===== src/rtl/mem_port_arb4.sv =====
// Round-robin arbiter sharing one memory port between four requesters.
// Holds each grant until mem_ack_i; a watchdog drops a stuck grant and pulses err_o.
module mem_port_arb4 #(
  parameter int unsigned TIMEOUT = 16
) (
  input  logic       clk_i,
  input  logic       rst_i,
  input  logic [3:0] req_i,
  input  logic       mem_ack_i,
  output logic [3:0] grant_o,
  output logic [1:0] sel_o,
  output logic       mem_req_o,
  output logic       err_o,
  output logic [1:0] err_id_o,
  output logic       state_o
);

  // Handshake: mem_req_o is the port's valid and stays high, with grant_o and
  // sel_o frozen, until mem_ack_i is seen at a rising edge; mem_ack_i is
  // ignored while mem_req_o is low.

  localparam int CW = (TIMEOUT > 1) ? $clog2(TIMEOUT) : 1;
  localparam logic [CW-1:0] CNT_LAST = CW'(TIMEOUT - 1);

  typedef enum logic {
    IDLE  = 1'b0,
    GRANT = 1'b1
  } state_t;

  state_t        state_q;
  logic [CW-1:0] count_q;
  logic [1:0]    last_q;
  logic [1:0]    base;
  logic          pick_hit;
  logic [1:0]    pick_idx;

  // Searches last+1 .. last+4, so the previous winner is considered last.
  function automatic logic [2:0] rr_pick(input logic [1:0] last, input logic [3:0] req);
    logic [1:0] idx;
    logic       hit;
    logic [1:0] res;
    hit = 1'b0;
    res = 2'd0;
    for (int i = 1; i <= 4; i++) begin
      idx = last + 2'(i);
      if (!hit && req[idx]) begin
        hit = 1'b1;
        res = idx;
      end
    end
    return {hit, res};
  endfunction

  // On an ack the just-served index becomes "last" in the same edge.
  always_comb begin
    base = (state_q == GRANT) ? sel_o : last_q;
    {pick_hit, pick_idx} = rr_pick(base, req_i);
  end

  always_ff @(posedge clk_i) begin
    if (rst_i) begin
      state_q   <= IDLE;
      count_q   <= '0;
      last_q    <= 2'd3;
      grant_o   <= 4'b0000;
      sel_o     <= 2'd0;
      mem_req_o <= 1'b0;
      err_o     <= 1'b0;
      err_id_o  <= 2'd0;
    end else begin
      err_o <= 1'b0;
      case (state_q)
        IDLE: begin
          if (pick_hit) begin
            state_q   <= GRANT;
            count_q   <= '0;
            grant_o   <= 4'b0001 << pick_idx;
            sel_o     <= pick_idx;
            mem_req_o <= 1'b1;
          end
        end
        GRANT: begin
          if (mem_ack_i) begin
            last_q  <= sel_o;
            count_q <= '0;
            if (pick_hit) begin
              grant_o <= 4'b0001 << pick_idx;
              sel_o   <= pick_idx;
            end else begin
              state_q   <= IDLE;
              grant_o   <= 4'b0000;
              mem_req_o <= 1'b0;
            end
          end else if (count_q == CNT_LAST) begin
            state_q   <= IDLE;
            count_q   <= '0;
            last_q    <= sel_o;
            grant_o   <= 4'b0000;
            mem_req_o <= 1'b0;
            err_o     <= 1'b1;
            err_id_o  <= sel_o;
          end else begin
            count_q <= count_q + 1'b1;
          end
        end
        default: state_q <= IDLE;
      endcase
    end
  end

  assign state_o = state_q;

endmodule

===== config.mk =====
export PLATFORM = asap7
export DESIGN_NAME = mem_port_arb4
export DESIGN_NICKNAME = d
export VERILOG_FILES = /design/src/rtl/mem_port_arb4.sv
export SDC_FILE = /design/constraint.sdc
export NUM_CORES = 1
export LEC_CHECK = 0
export BUFFER_PORTS_ARGS = -buffer_cell BUFx2_ASAP7_75t_R
export CORE_ASPECT_RATIO = 1.1
export CORE_MARGIN = 2
export CORE_UTILIZATION = 45
export CORNER = WC
export CTS_CLUSTER_DIAMETER = 20
export DETAILED_ROUTE_END_ITERATION = 6
export HOLD_SLACK_MARGIN = 5.0
export PLACE_DENSITY = 0.66
export SLEW_MARGIN = 10
export SYNTH_ARGS = -nofsm -noshare
export SYNTH_HDL_FRONTEND = slang
export SYNTH_SLANG_ARGS = --single-unit
export TNS_END_PERCENT = 30

===== constraint.sdc =====
# times in ps, capacitances in fF
create_clock -name clk_i -period 380 [get_ports clk_i]
set_input_delay 76 -clock clk_i [delete_from_list [all_inputs] [get_ports clk_i]]
set_output_delay 76 -clock clk_i [all_outputs]
set_load 10 [all_outputs]

===== asap7_excerpts/config.mk =====
# From asap7/config.mk (excerpt)
# A value set with ?= is a default, which the design's own settings replace.
export DONT_USE_CELLS          = *x1p*_ASAP7* *xp*_ASAP7*
export DONT_USE_CELLS          += SDF* ICG*
export MIN_ROUTING_LAYER       ?= M2
export MIN_CLK_ROUTING_LAYER   ?= M4
export MAX_ROUTING_LAYER       ?= M7

===== asap7_excerpts/tech.lef =====
# From asap7/lef/asap7_tech_1x_201209.lef (excerpt)
LAYER M1
  TYPE ROUTING ;
  DIRECTION VERTICAL ;
  PITCH 0.036 ;
  WIDTH 0.018 ;
END M1
LAYER M2
  TYPE ROUTING ;
  DIRECTION HORIZONTAL ;
  WIDTH 0.018 ;
  PITCH 0.045 0.036 ;
END M2
LAYER M3
  TYPE ROUTING ;
  DIRECTION VERTICAL ;
  PITCH 0.036 ;
  WIDTH 0.018 ;
END M3
LAYER M4
  TYPE ROUTING ;
  DIRECTION HORIZONTAL ;
  PITCH 0.048 ;
  WIDTH 0.024 ;
END M4
LAYER M5
  TYPE ROUTING ;
  DIRECTION VERTICAL ;
  PITCH 0.048 ;
  WIDTH 0.024 ;
END M5
LAYER M6
  TYPE ROUTING ;
  DIRECTION HORIZONTAL ;
  PITCH 0.064 ;
  WIDTH 0.032 ;
END M6
LAYER M7
  TYPE ROUTING ;
  DIRECTION VERTICAL ;
  PITCH 0.064 ;
  WIDTH 0.032 ;
  TYPE ROUTING ;
  DIRECTION VERTICAL ;
END M7
# From asap7/lef/asap7sc7p5t_28_R_1x_220121a.lef (excerpt)
SITE asap7sc7p5t
  CLASS CORE ;
  SIZE 0.054 BY 0.270 ;
END asap7sc7p5t

===== asap7_excerpts/setRC.tcl =====
# From asap7/setRC.tcl (excerpt)
# kohm/um and fF/um, for estimates until the routed wires are extracted.
set_layer_rc -layer M2 -resistance 4.62311E-02 -capacitance 1.84542E-01
set_layer_rc -layer M3 -resistance 3.63251E-02 -capacitance 1.53955E-01
set_layer_rc -layer M4 -resistance 2.03083E-02 -capacitance 1.89434E-01
set_layer_rc -layer M5 -resistance 1.93005E-02 -capacitance 1.71593E-01
set_layer_rc -layer M6 -resistance 1.18619E-02 -capacitance 1.76146E-01
set_layer_rc -layer M7 -resistance 1.25311E-02 -capacitance 1.47030E-01
set_wire_rc -signal -resistance 3.23151E-02 -capacitance 1.73323E-01
set_wire_rc -clock -resistance 5.13971E-02 -capacitance 1.44549E-01

===== asap7_excerpts/cells.lib =====
/* Excerpt of the cell library that the flow read, with its values unchanged. It holds, for a
   selection of cell families, the type with the most instances after synthesis (run 1). Some cells
   of the worst setup path after synthesis (run 1) are included. Delay tables are given for some
   arcs of that path, cut to the rows and columns near its slews and loads. Of an arc's conditions,
   only those that set its delay on the path are kept. Further tables are examples, with their first
   few index points only. All files have the units and conditions of the first. Other cells,
   attributes and tables are omitted. */
/* asap7/lib/NLDM/asap7sc7p5t_AO_RVT_SS_nldm_211120.lib.gz */
library (asap7sc7p5t_AO_RVT_SS_nldm_211120) {
  delay_model : table_lookup;
  capacitive_load_unit (1,ff);
  leakage_power_unit : "1pW";
  time_unit : "1ps";
  voltage_unit : "1V";
  input_threshold_pct_fall : 50;
  input_threshold_pct_rise : 50;
  nom_temperature : 100;
  nom_voltage : 0.63;
  output_threshold_pct_fall : 50;
  output_threshold_pct_rise : 50;
  slew_lower_threshold_pct_fall : 10;
  slew_lower_threshold_pct_rise : 10;
  slew_upper_threshold_pct_fall : 90;
  slew_upper_threshold_pct_rise : 90;
  operating_conditions (PVT_0P63V_100C) {
    process : 1;
    temperature : 100;
    voltage : 0.63;
  }
  lu_table_template (delay_template_7x7_x1) {
    variable_1 : input_net_transition;
    variable_2 : total_output_net_capacitance;
  }
  power_lut_template (power_template_7x7_x1) {
    variable_1 : input_transition_time;
    variable_2 : total_output_net_capacitance;
  }
  cell (AO21x1_ASAP7_75t_R) {
    area : 0.08748;
    leakage_power () {
      value : 1595.57;
    }
    pin (Y) {
      direction : output;
      function : "(A1 * A2) + (B)";
      internal_power () {
        related_pin : "B";
        when : "(!A1 * !A2)";
        rise_power (power_template_7x7_x1) {
          index_1 ("5, 10");
          index_2 ("0.72, 1.44, 2.88");
          values ( \
            "0.0825674, 0.085276, 0.087346", \
            "0.0801757, 0.0829891, 0.0852547" \
          );
        }
      }
    }
    pin (A1) {
      direction : input;
      capacitance : 0.514506;
    }
    pin (A2) {
      direction : input;
      capacitance : 0.528252;
    }
    pin (B) {
      direction : input;
      capacitance : 0.529141;
    }
  }
  cell (AO221x1_ASAP7_75t_R) {
    area : 0.1458;
    pin (Y) {
      direction : output;
      function : "(A1 * A2) + (B1 * B2) + (C)";
      timing () {
        related_pin : "B2";
        timing_sense : positive_unate;
        timing_type : combinational;
        when : "(A1 * !A2 * B1 * !C)";
        cell_fall (delay_template_7x7_x1) {
          index_1 ("10, 20");
          index_2 ("0.72, 1.44");
          values ( \
            "43.2921, 48.7795", \
            "45.54, 51.0851" \
          );
        }
      }
    }
    pin (A1) {
      direction : input;
      capacitance : 0.437155;
    }
    pin (A2) {
      direction : input;
      capacitance : 0.404668;
    }
    pin (B1) {
      direction : input;
      capacitance : 0.483656;
    }
    pin (B2) {
      direction : input;
      capacitance : 0.451061;
    }
    pin (C) {
      direction : input;
      capacitance : 0.447895;
    }
  }
}
/* asap7/lib/NLDM/asap7sc7p5t_INVBUF_RVT_SS_nldm_220122.lib.gz */
library (asap7sc7p5t_INVBUF_RVT_SS_nldm_211120) {
  lu_table_template (delay_template_7x7_x1) {
    variable_1 : input_net_transition;
    variable_2 : total_output_net_capacitance;
  }
  cell (BUFx2_ASAP7_75t_R) {
    area : 0.0729;
    leakage_power () {
      value : 1885.9;
    }
    pin (Y) {
      direction : output;
      function : "A";
    }
    pin (A) {
      direction : input;
      capacitance : 0.5065;
    }
  }
  cell (BUFx3_ASAP7_75t_R) {
    area : 0.08748;
    pin (Y) {
      direction : output;
      function : "A";
      timing () {
        related_pin : "A";
        timing_sense : positive_unate;
        timing_type : combinational;
        cell_rise (delay_template_7x7_x1) {
          index_1 ("20, 40");
          index_2 ("1.44, 2.88");
          values ( \
            "27.1431, 30.8771", \
            "33.8486, 37.6256" \
          );
        }
      }
    }
    pin (A) {
      direction : input;
      capacitance : 0.587707;
    }
  }
  cell (INVx1_ASAP7_75t_R) {
    area : 0.04374;
    leakage_power () {
      value : 707.158;
    }
    pin (Y) {
      direction : output;
      function : "!A";
      timing () {
        related_pin : "A";
        timing_sense : negative_unate;
        timing_type : combinational;
        cell_rise (delay_template_7x7_x1) {
          index_1 ("40, 80, 160");
          index_2 ("0.72, 1.44");
          values ( \
            "20.1677, 26.8262", \
            "26.7299, 36.0015", \
            "35.0102, 47.861" \
          );
        }
      }
    }
    pin (A) {
      direction : input;
      capacitance : 0.578766;
    }
  }
}
/* asap7/lib/NLDM/asap7sc7p5t_SEQ_RVT_SS_nldm_220123.lib */
library (asap7sc7p5t_SEQ_RVT_SS_nldm_220123) {
  lu_table_template (delay_template_7x7) {
    variable_1 : input_net_transition;
    variable_2 : total_output_net_capacitance;
  }
  power_lut_template (passive_power_template_7x1) {
    variable_1 : input_transition_time;
  }
  cell (DFFHQNx1_ASAP7_75t_R) {
    area : 0.2916;
    leakage_power () {
      value : 3148.24;
    }
    pin (QN) {
      direction : output;
      function : "IQN";
      timing () {
        related_pin : "CLK";
        timing_sense : non_unate;
        timing_type : rising_edge;
        cell_rise (delay_template_7x7) {
          index_1 ("5, 10, 20");
          index_2 ("2.88, 5.76");
          values ( \
            "89.0468, 110.158", \
            "90.8545, 111.962", \
            "94.5251, 115.641" \
          );
        }
      }
    }
    pin (CLK) {
      direction : input;
      capacitance : 0.446638;
      internal_power () {
        when : "(!D * !QN)";
        fall_power (passive_power_template_7x1) {
          index_1 ("5, 10, 20");
          values ( \
            "0.451302, 0.449199, 0.445102" \
          );
        }
      }
    }
    pin (D) {
      direction : input;
      capacitance : 0.524726;
    }
    ff (IQN,IQNN) {
      clocked_on : "CLK";
      next_state : "!D";
    }
  }
}
/* asap7/lib/NLDM/asap7sc7p5t_SIMPLE_RVT_SS_nldm_211120.lib.gz */
library (asap7sc7p5t_SIMPLE_RVT_SS_nldm_211120) {
  lu_table_template (delay_template_7x7_x1) {
    variable_1 : input_net_transition;
    variable_2 : total_output_net_capacitance;
  }
  cell (NOR2x1_ASAP7_75t_R) {
    area : 0.08748;
    leakage_power () {
      value : 1352.53;
    }
    pin (Y) {
      direction : output;
      function : "(!A * !B)";
    }
    pin (A) {
      direction : input;
      capacitance : 0.940205;
    }
    pin (B) {
      direction : input;
      capacitance : 0.955654;
    }
  }
  cell (OR4x1_ASAP7_75t_R) {
    area : 0.10206;
    pin (Y) {
      direction : output;
      function : "(A) + (B) + (C) + (D)";
      timing () {
        related_pin : "D";
        timing_sense : positive_unate;
        timing_type : combinational;
        cell_fall (delay_template_7x7_x1) {
          index_1 ("20, 40");
          index_2 ("1.44, 2.88");
          values ( \
            "66.0229, 76.118", \
            "69.2171, 79.3043" \
          );
        }
      }
    }
    pin (A) {
      direction : input;
      capacitance : 0.553988;
    }
    pin (B) {
      direction : input;
      capacitance : 0.50988;
    }
    pin (C) {
      direction : input;
      capacitance : 0.505853;
    }
    pin (D) {
      direction : input;
      capacitance : 0.524946;
    }
  }
}

Use of the excerpt's cells after synthesis (run 1)
- cells by type (library cell ; count ; total area (µm²)):
    DFFHQNx1 ; 17 ; 4.957
    INVx1 ; 15 ; 0.656
    AO21x1 ; 13 ; 1.137
    NOR2x1 ; 9 ; 0.787
    BUFx2 ; 9 ; 0.656
    OR4x1 ; 3 ; 0.306
    AO221x1 ; 1 ; 0.146
    BUFx3 ; 1 ; 0.087
    other types (15) ; 54 ; 5.526
    total ; 122 ; 14.259

Worst setup path after synthesis (run 1), arc by arc
No wires, ideal clock.
- path type: reg-to-reg
- launch clock arrival: 0.0 ps
- arcs (library cell ; timing arc ; edges ; input transition (ps) ; fanout ; output load (fF) ; cell delay (ps) ; arrival at the output (ps)):
    DFFHQNx1 ; CLK -> QN ; rise -> rise ; 0.0 ; 5 ; 4.15 ; 96.5 ; 96.5
    INVx2 ; A -> Y ; rise -> fall ; 75.7 ; 8 ; 14.85 ; 67.3 ; 163.8
    AO21x1 ; A2 -> Y ; fall -> fall ; 84.5 ; 2 ; 0.98 ; 48.6 ; 212.5
    AO221x1 ; B2 -> Y ; fall -> fall ; 19.9 ; 2 ; 1.04 ; 47.9 ; 260.4
    OR4x1 ; D -> Y ; fall -> fall ; 22.4 ; 3 ; 2.63 ; 74.8 ; 335.2
    INVx1 ; A -> Y ; fall -> rise ; 41.8 ; 1 ; 0.46 ; 18.1 ; 353.3
    AO32x1 ; A1 -> Y ; rise -> rise ; 20.8 ; 1 ; 0.59 ; 36.0 ; 389.3
    BUFx3 ; A -> Y ; rise -> rise ; 20.4 ; 1 ; 0.52 ; 24.9 ; 414.2
- data arrival time: 414.2 ps
- required time: 352.7 ps
- setup slack: -61.5 ps

==> impl_metrics.tcl, run 1 <==
set metrics [dict create \
    outcome "finished, violations left" \
    violations "setup timing" \
    cellLeakagePower_uw 0.214 \
    drive_above_1_share_pct 42.5 \
    min_path_type "input pin to flop" \
    fin_skew_ps 5.52 \
    synth_area_leaders "DFFHQNx1 35%, AO21x1 8.0%, NOR2x1 5.5%" \
    yosysTopAreaCell "DFFHQNx1" \
    grtUsageTotal_pct 3.70 \
    numCtsBuffers 3 \
    numPortBuffers 17 \
    power.total_uw 99.5 \
    cp_max_fo 5 \
    worstPathCellList "BUFx3, NAND2x1, OA21x2, OA211x2, OR4x1, BUFx2, AOI21x1" \
    slew-limit-headroom_pct 73.5 \
    overflow 0 \
    p_sw_uw 32.8 \
    dieArea_um2 92.8 \
    ys_seq_area_share_pct 34.8 \
    ys_types 23 \
    max_cap_viol_count 0 \
    postRouteAntennaNets 0 \
    cts_buffer_depth 2 \
    critPathMaxStageDelay_ps 115 \
    p_per_area_mw_per_mm2 5550 \
    fin_ws_ps -28.1 \
    tritoncts "done" \
    vdd_drop_max_mv 2.66 \
    cts_root_buf "BUFx2" \
    grt_setup_unrepaired "yes" \
    synth_nets 129 \
    num_io_pins 18 \
    fillCellCount 169 \
    drc 0 \
    critPathKind "flop to flop" \
    ys.flop_type "DFFHQNx1" \
    p_clk_share_pct 21.2 \
    synth_seq_cells 17 \
    syn2layout_area_growth_pct 25.8 \
    cp-end-kind "flop" \
    initialDrtViolationCount 19 \
    cp.arrival_ps 452 \
    clk_pin_slew_ps 46 \
    die_w_um 9.37 \
    start_kind "flop" \
    utilization_pct 59.8 \
    start_util_pct 47.5 \
    wire_per_inst_um 1.42 \
    grt_pass1_wl_um 457 \
    rows 21 \
    period_minus_slack_ps 408 \
    finalNonFillerCells 195 \
    internal-power_uw 66.5 \
    via_per_inst 5.65 \
    ys_async_sr_fraction_pct 0 \
    hold_viol_final 0 \
    wirelength_um 277 \
    place.gp.congestion 0.502 \
    dr_total_vias 1102 \
    seqPwrFrac_pct 46.4 \
    whs_ps 60.8 \
    setup_viol 7 \
    avgSynthCellArea_um2 0.117 \
    maxSlewViolCount 0 \
    synth.most_common_cell "DFFHQNx1" \
    clk_latency_ps 65 \
    grt_max_degree 10 \
    synth_warnings 1 \
    die_h_um 9.90 \
    syn_area_um2 14.3 \
    nNetsFinal 161 \
    preCtsSetupSlack_ps -35.0 \
    cp_slowest_cell "DFFHQNx1" \
    cts_sinks 17 \
    yosys.area.top_type_share_pct 34.8 \
    netlist_instances 122 \
    synthTopCellsByCount "17 x DFFHQNx1, 15 x INVx1, 13 x AO21x1" \
    power_frac_comb_pct 32.4 \
    core-area_um2 30.0 \
    worst_pin_slew_ps 84.7 \
    netSwitchingFraction_pct 33.0 \
    grt_pass1_vias 1032 \
    fmax_ghz 2.45 \
    hpwl_um 223 \
    finalCritPeriodShare_pct 107 \
    cp.required_ps 424 \
    dp_cells 186 \
    dr.pass1.iters 2 \
    antennaDiodeCount 0 \
    cts_max_level 1 \
]
[worst paths after layout]
path,startpoint,end,slack [ps],depth (start not counted)
max,state_o,sel_o[1],-28,7
min,rst_i,grant_o[2],61,3
max reg2reg,state_o,sel_o[1],-28,7
min reg2reg,grant_o[0],grant_o[0],100,2
[cells by family after synthesis]
group	count (synthesis)	share of synthesized area [%]
compound gates	40	30.6
simple gates	37	23.0
buf+inv	28	11.7
flops	17	34.8
[worst max-delay path, delay by kind of cell, from the launching register on]
kind	cells	cell delay, ps
flip-flops	1	115
buffers and inverters	2	84
AND/OR/NAND/NOR	2	86
AO/OA/AOI/OAI	3	101
[cell usage in the layout (no fill, tap or decap)]
| master | synthesis | routed |
|---|---|---|
| BUFx3 | 1 | 2 |
| NOR2x2 | 0 | 1 |
| AOI21x1 | 5 | 5 |
| AND3x1 | 4 | 4 |
| AO32x1 | 3 | 3 |
| NAND2x1 | 6 | 6 |
| DFFHQNx1 | 17 | 17 |
| INVx3 | 0 | 1 |
| OR4x1 | 3 | 3 |
| AO221x1 | 1 | 1 |
| NOR2x1 | 9 | 8 |
| OA21x2 | 5 | 5 |
| INVx1 | 15 | 15 |
| OR3x1 | 7 | 6 |
| BUFx6f | 1 | 2 |
| AOI211x1 | 1 | 1 |
| BUFx2 | 9 | 38 |
| OAI21x1 | 5 | 5 |
| AO21x1 | 13 | 12 |
| AOI22x1 | 1 | 1 |
| OA211x2 | 5 | 5 |
| AO21x2 | 0 | 1 |
| OAI22x1 | 1 | 1 |
| AND2x2 | 5 | 5 |
| INVx2 | 2 | 1 |
| OR2x2 | 3 | 3 |
| OR3x2 | 0 | 1 |
[power by group through the flow]
stage	Combinational, uW	Sequential (uW)	Clock [uW]
global route	33.7	46.4	22.7
floorplan	23.6	48.1	0
finish	32.2	46.2	21.1
CTS	31.5	46.2	21.3
detailed placement	30.2	47.9	0
global placement	30.1	47.9	0
[layout make-up]
cell class | count | area, um^2 | share of cell area [%]
sequential | 17 | 4.96 | 27.6
multi-input combinational | 77 | 7.73 | 43.1
tap | 42 | 1.22 | 6.83
inverter | 17 | 0.787 | 4.39
clock buffer | 4 | 0.292 | 1.63
timing repair buffer | 38 | 2.95 | 16.4
[sequential cells by signal, summed over array words and instances (netlist names)]
register and cells:
mem_req_o 1, err_id_o 2, state_o 1, last_q 2, grant_o 4, err_o 1, sel_o 2, count_q 4
[layer usage]
layer,vias to the layer above,global-route usage (%),routed length [um]
M6,0,0,0
M5,0,1.36,8
M3,50,7.58,142
M4,15,1.52,20
M2,565,7.49,105
M1,472,-,-
M7,-,0,0
[metrics by stage]
stage	TNS, ps	cell area [um^2]
6_report	-116	17.9
5_1_grt	-205	17.9
4_1_cts	-83.8	17.7
3_5_place_dp	-84.6	17.0
3_3_place_gp	-70.0	17.0
2_1_floorplan	-130	14.3
[what timing repair did]
action / CTS / global route
pin swaps: 7 / 1
setup endpoints to repair: 7 / 10
resized for setup: 4 / 3
setup buffers: 4 / 1
hold buffers: 0 / 0
Power figures use the tool's default switching activity.
==> inputs of run 2 (changes only) <==
- RECOVER_POWER: unset -> 100
- SETUP_SLACK_MARGIN: unset -> 10.0
==> impl_metrics.tcl, run 2 (synthesized netlist as in run 1, its figures left out) <==
set metrics [dict create \
    power.total_uw 99.4 \
    fillCellCount 171 \
    final_common_cell "BUFx2" \
    grtUsageTotal_pct 3.70 \
    hold-path-cell-count 3 \
    m3_length_um 143 \
    vdd_drop_max_mv 2.67 \
    dieArea_um2 92.8 \
    rr_worst_depth 7 \
    setup_viol 7 \
    finalNonFillerCells 195 \
    route.m4.wl_um 20 \
    num_io_pins 18 \
    cts_root_buf "BUFx2" \
    cp-end-kind "flop" \
    cts_buffer_depth 2 \
    drive_above_1_share_pct 42.5 \
    place.gp.congestion 0.502 \
    dr.pass1.iters 2 \
    syn2layout_area_growth_pct 25.5 \
    min_path_type "input pin to flop" \
    use_m3_pct 7.58 \
    via_per_inst 5.79 \
    numPortBuffers 17 \
    regToRegStartpoint "state_o" \
    cp.arrival_ps 452 \
    multi_input_area_um2 7.71 \
    maxSlewViolCount 0 \
    r2r_slack_ps -25 \
    violations "setup timing" \
    hold_end "grant_o[2]" \
    tritoncts "done" \
    drc 0 \
    r2r-end "grant_o[2]" \
    numCtsBuffers 3 \
    slew-limit-headroom_pct 73.5 \
    wire_per_inst_um 1.43 \
    antennaDiodeCount 0 \
    grt_max_degree 10 \
    grt_pass1_vias 1035 \
    gr-max-usage-layer "M3" \
    cts_max_level 1 \
    dp_cells 186 \
    finalCritPeriodShare_pct 107 \
    grt_pass1_wl_um 457 \
    overflow 0 \
    clk_pin_slew_ps 46 \
    outcome "finished, violations left" \
    critPathKind "flop to flop" \
    worst_pin_slew_ps 84.7 \
    period_minus_slack_ps 405 \
    fin_ws_ps -24.9 \
    fmax_ghz 2.47 \
    fin_skew_ps 5.01 \
    hpwl_um 223 \
    p_per_area_mw_per_mm2 5560 \
    final_cell_mix "37 x BUFx2, 17 x DFFHQNx1, 14 x INVx1" \
    cp_max_fo 5 \
    wirelength_um 278 \
    rows 21 \
    hold_buffers 0 \
    clk_latency_ps 65 \
    core-area_um2 30.0 \
    die_h_um 9.90 \
    regArea_um2 4.96 \
    wl_m2_um 105 \
    initialDrtViolationCount 20 \
    hold_viol_final 0 \
    cp.required_ps 427 \
    cellLeakagePower_uw 0.213 \
    nNetsFinal 161 \
    reg_top3 "count_q: 4 flops, grant_o: 4 flops" \
    die_w_um 9.37 \
    postRouteAntennaNets 0 \
    max_cap_viol_count 0 \
    start_kind "flop" \
    grtUsagem2_pct 7.49 \
    dr_total_vias 1129 \
    grt_setup_unrepaired "yes" \
    whs_ps 60.5 \
    cts_sinks 17 \
    start_util_pct 47.5 \
    grt_use_m4_pct 1.52 \
    min-delay-start "rst_i" \
]
[run 2: final cells by class]
class	instances	area share, %
sequential	17	27.7
inverter	17	4.48
timing repair buffer	38	16.2
clock buffer	4	1.63
multi-input combinational	77	43.1
tap	42	6.85
[run 2: stage by stage]
| stage | worst slack [ps] | setup TNS, ps | utilization, % | cell area [um^2] |
|---|---|---|---|---|
| global placement | -29.5 | -70.0 | 56.8 | 17.0 |
| finish | -24.9 | -108 | 59.6 | 17.9 |
| global route | -35.8 | -197 | 59.6 | 17.9 |
| floorplan | -50.9 | -130 | - | 14.3 |
| detailed placement | -35.0 | -84.6 | 56.8 | 17.0 |
| CTS | -26.7 | -81.3 | 59.3 | 17.8 |
[run 2: where the power goes]
| group | switching (uW) | internal [uW] | total (uW) |
|---|---|---|---|
| logic | 18.2 | 13.6 | 32.0 |
| clock network | 12.9 | 8.34 | 21.2 |
| registers | 1.75 | 44.4 | 46.2 |
[run 2: worst max-delay path by stage]
stage,startpoint,endpoint,slack [ps],cells after the start
2_1_floorplan,state_o,grant_o[3],-51,7
3_3_place_gp,state_o,grant_o[2],-29,6
3_5_place_dp,state_o,grant_o[2],-35,6
4_1_cts,state_o,grant_o[2],-27,7
5_1_grt,state_o,grant_o[2],-36,7
6_report,state_o,grant_o[2],-25,7
[run 2: timing repair]
item,CTS,global route
setup buffers,4,1
endpoints found under the setup margin,9,12
pin swaps,8,0
resized for setup,6,4
[run 2: metal layers]
metal | part of all wire, % | up-vias
M7 | 0 | -
M6 | 0 | 0
M5 | 2.9 | 0
M4 | 7.2 | 15
M3 | 51 | 52
M2 | 38 | 590
M1 | - | 472
[run 2: critical path, stage by stage (launching register included)]
cell and delay, ps:
DFFHQNx1 115, BUFx3 45, NAND2x1 13, OA21x2 29, OA211x2 56, OR4x1 69
OAI22x1 25, AND2x2 33
==> inputs of run 3 (changes only) <==
- PLACE_DENSITY: 0.66 -> 0.63
- clock period: 380 -> 515 ps (I/O delays scaled with it)
==> impl_metrics.tcl, run 3 (synthesized netlist as in run 1, its figures left out) <==
set metrics [dict create \
    num_io_pins 18 \
    r2r_slack_ps 77 \
    overflow 0 \
    regArea_um2 4.96 \
    post-cts-setup-buffer-count 0 \
    outcome "complete, no violations" \
    utilization_pct 53.9 \
    dp_cells 171 \
    cp.arrival_ps 485 \
    finalNonFillerCells 175 \
    drive_above_1_share_pct 30.1 \
    numCtsBuffers 3 \
    final_cell_mix "22 x BUFx2, 17 x INVx1, 17 x DFFHQNx1" \
    cts_buffer_depth 2 \
    numPortBuffers 17 \
    setup_viol 0 \
    cts_sinks 17 \
    postRouteAntennaNets 0 \
    hold_end "count_q[1]" \
    cts_max_level 1 \
    syn2layout_area_growth_pct 13.4 \
    nNetsFinal 141 \
    r2r-end "grant_o[2]" \
    tritoncts "done" \
    final.setup.tns_ps 0 \
    vdd_drop_max_mv 1.93 \
    slew-limit-headroom_pct 66.8 \
    cellLeakagePower_uw 0.182 \
    cp-end-kind "flop" \
    cp.required_ps 562 \
    finalCritPeriodShare_pct 85.0 \
    hold_viol_final 0 \
    max_cap_viol_count 0 \
    p_per_area_mw_per_mm2 4330 \
    start_kind "flop" \
    preCtsSetupSlack_ps 79.1 \
    drc 0 \
    wirelength_um 267 \
    place.gp.congestion 0.483 \
    die_h_um 9.90 \
    grt_max_degree 12 \
    core-area_um2 30.0 \
    clk_latency_ps 67 \
    rows 21 \
    fin_skew_ps 6.25 \
    grt_pass1_vias 1003 \
    regToRegStartpoint "state_o" \
    cts_root_buf "BUFx2" \
    via_per_inst 5.89 \
    multi_input_area_um2 7.64 \
    grt_pass1_wl_um 445 \
    grtUsageTotal_pct 3.65 \
    reg_top3 "count_q: 4 flops, grant_o: 4 flops" \
    ctsResizeCount 0 \
    fillCellCount 174 \
    wire_per_inst_um 1.53 \
    hold_buffers 0 \
    cp_max_fo 9 \
    fin_ws_ps 77.1 \
    critPathKind "flop to flop" \
    period_minus_slack_ps 438 \
    grt_setup_unrepaired "no" \
    antennaDiodeCount 0 \
    initialDrtViolationCount 10 \
    min_path_type "input pin to flop" \
    worst_pin_slew_ps 106 \
    hpwl_um 214 \
    dr_total_vias 1030 \
    clk_pin_slew_ps 49 \
    dieArea_um2 92.8 \
    rr_worst_depth 6 \
    maxSlewViolCount 0 \
    dr.pass1.iters 2 \
    hold-path-cell-count 2 \
    fmax_ghz 2.28 \
    min-delay-start "rst_i" \
    start_util_pct 47.5 \
    die_w_um 9.37 \
    final_common_cell "BUFx2" \
]
run 3: changes by cell type in the layout (fill, tap and decap cells not counted), sizes merged:
cell and delta:
BUF -20
run 3: cell type report:
class / count / share of cell area [%]
Sequential cell: 17 / 30.7
Tap cell: 42 / 7.57
Timing Repair Buffer: 18 / 8.12
Clock buffer: 4 / 1.80
Multi-Input combinational cell: 77 / 47.2
Inverter: 17 / 4.60
run 3: how the worst max path moves through the flow:
stage                 start         end  slack (ps)
floorplan           state_o  grant_o[3]          74
global placement    state_o  grant_o[2]          82
detailed placement  state_o  grant_o[2]          79
CTS                 state_o  grant_o[2]          72
global route        state_o  grant_o[2]          65
finish              state_o  grant_o[2]          77
run 3: worst max-delay path, stage by stage, from the launching register on:
cell and delay (ps):
DFFHQNx1 111, BUFx2 62, OA21x2 51, OA211x2 59, OR4x1 74, OAI22x1 27, AND2x2 34
run 3: metrics by stage:
stage | instance area [um^2] | hold WS, ps | power, uW
after global placement | 15.9 | 99.9 | 55.6
after detailed placement | 15.9 | 100 | 55.6
after CTS | 16.2 | 71.7 | 70.3
after global routing | 16.2 | 67.6 | 72.4
final | 16.2 | 70.2 | 70.1
after floorplan | 14.3 | 100 | 52.9
run 3: report_power, final:
group	switching, uW	leakage (uW)	internal, uW
Sequential	1.50	0.0466	32.7
Clock	9.79	0.00377	6.16
Combinational	12.3	0.132	7.44
run 3: layer usage:
layer | vias up | wire, um | track usage, %
M2 | 546 | 107 | 7.41
M6 | 0 | 0 | 0
M5 | 0 | 14 | 1.76
M3 | 35 | 132 | 7.25
M7 | - | 0 | 0
M1 | 432 | - | -
M4 | 17 | 13 | 1.35
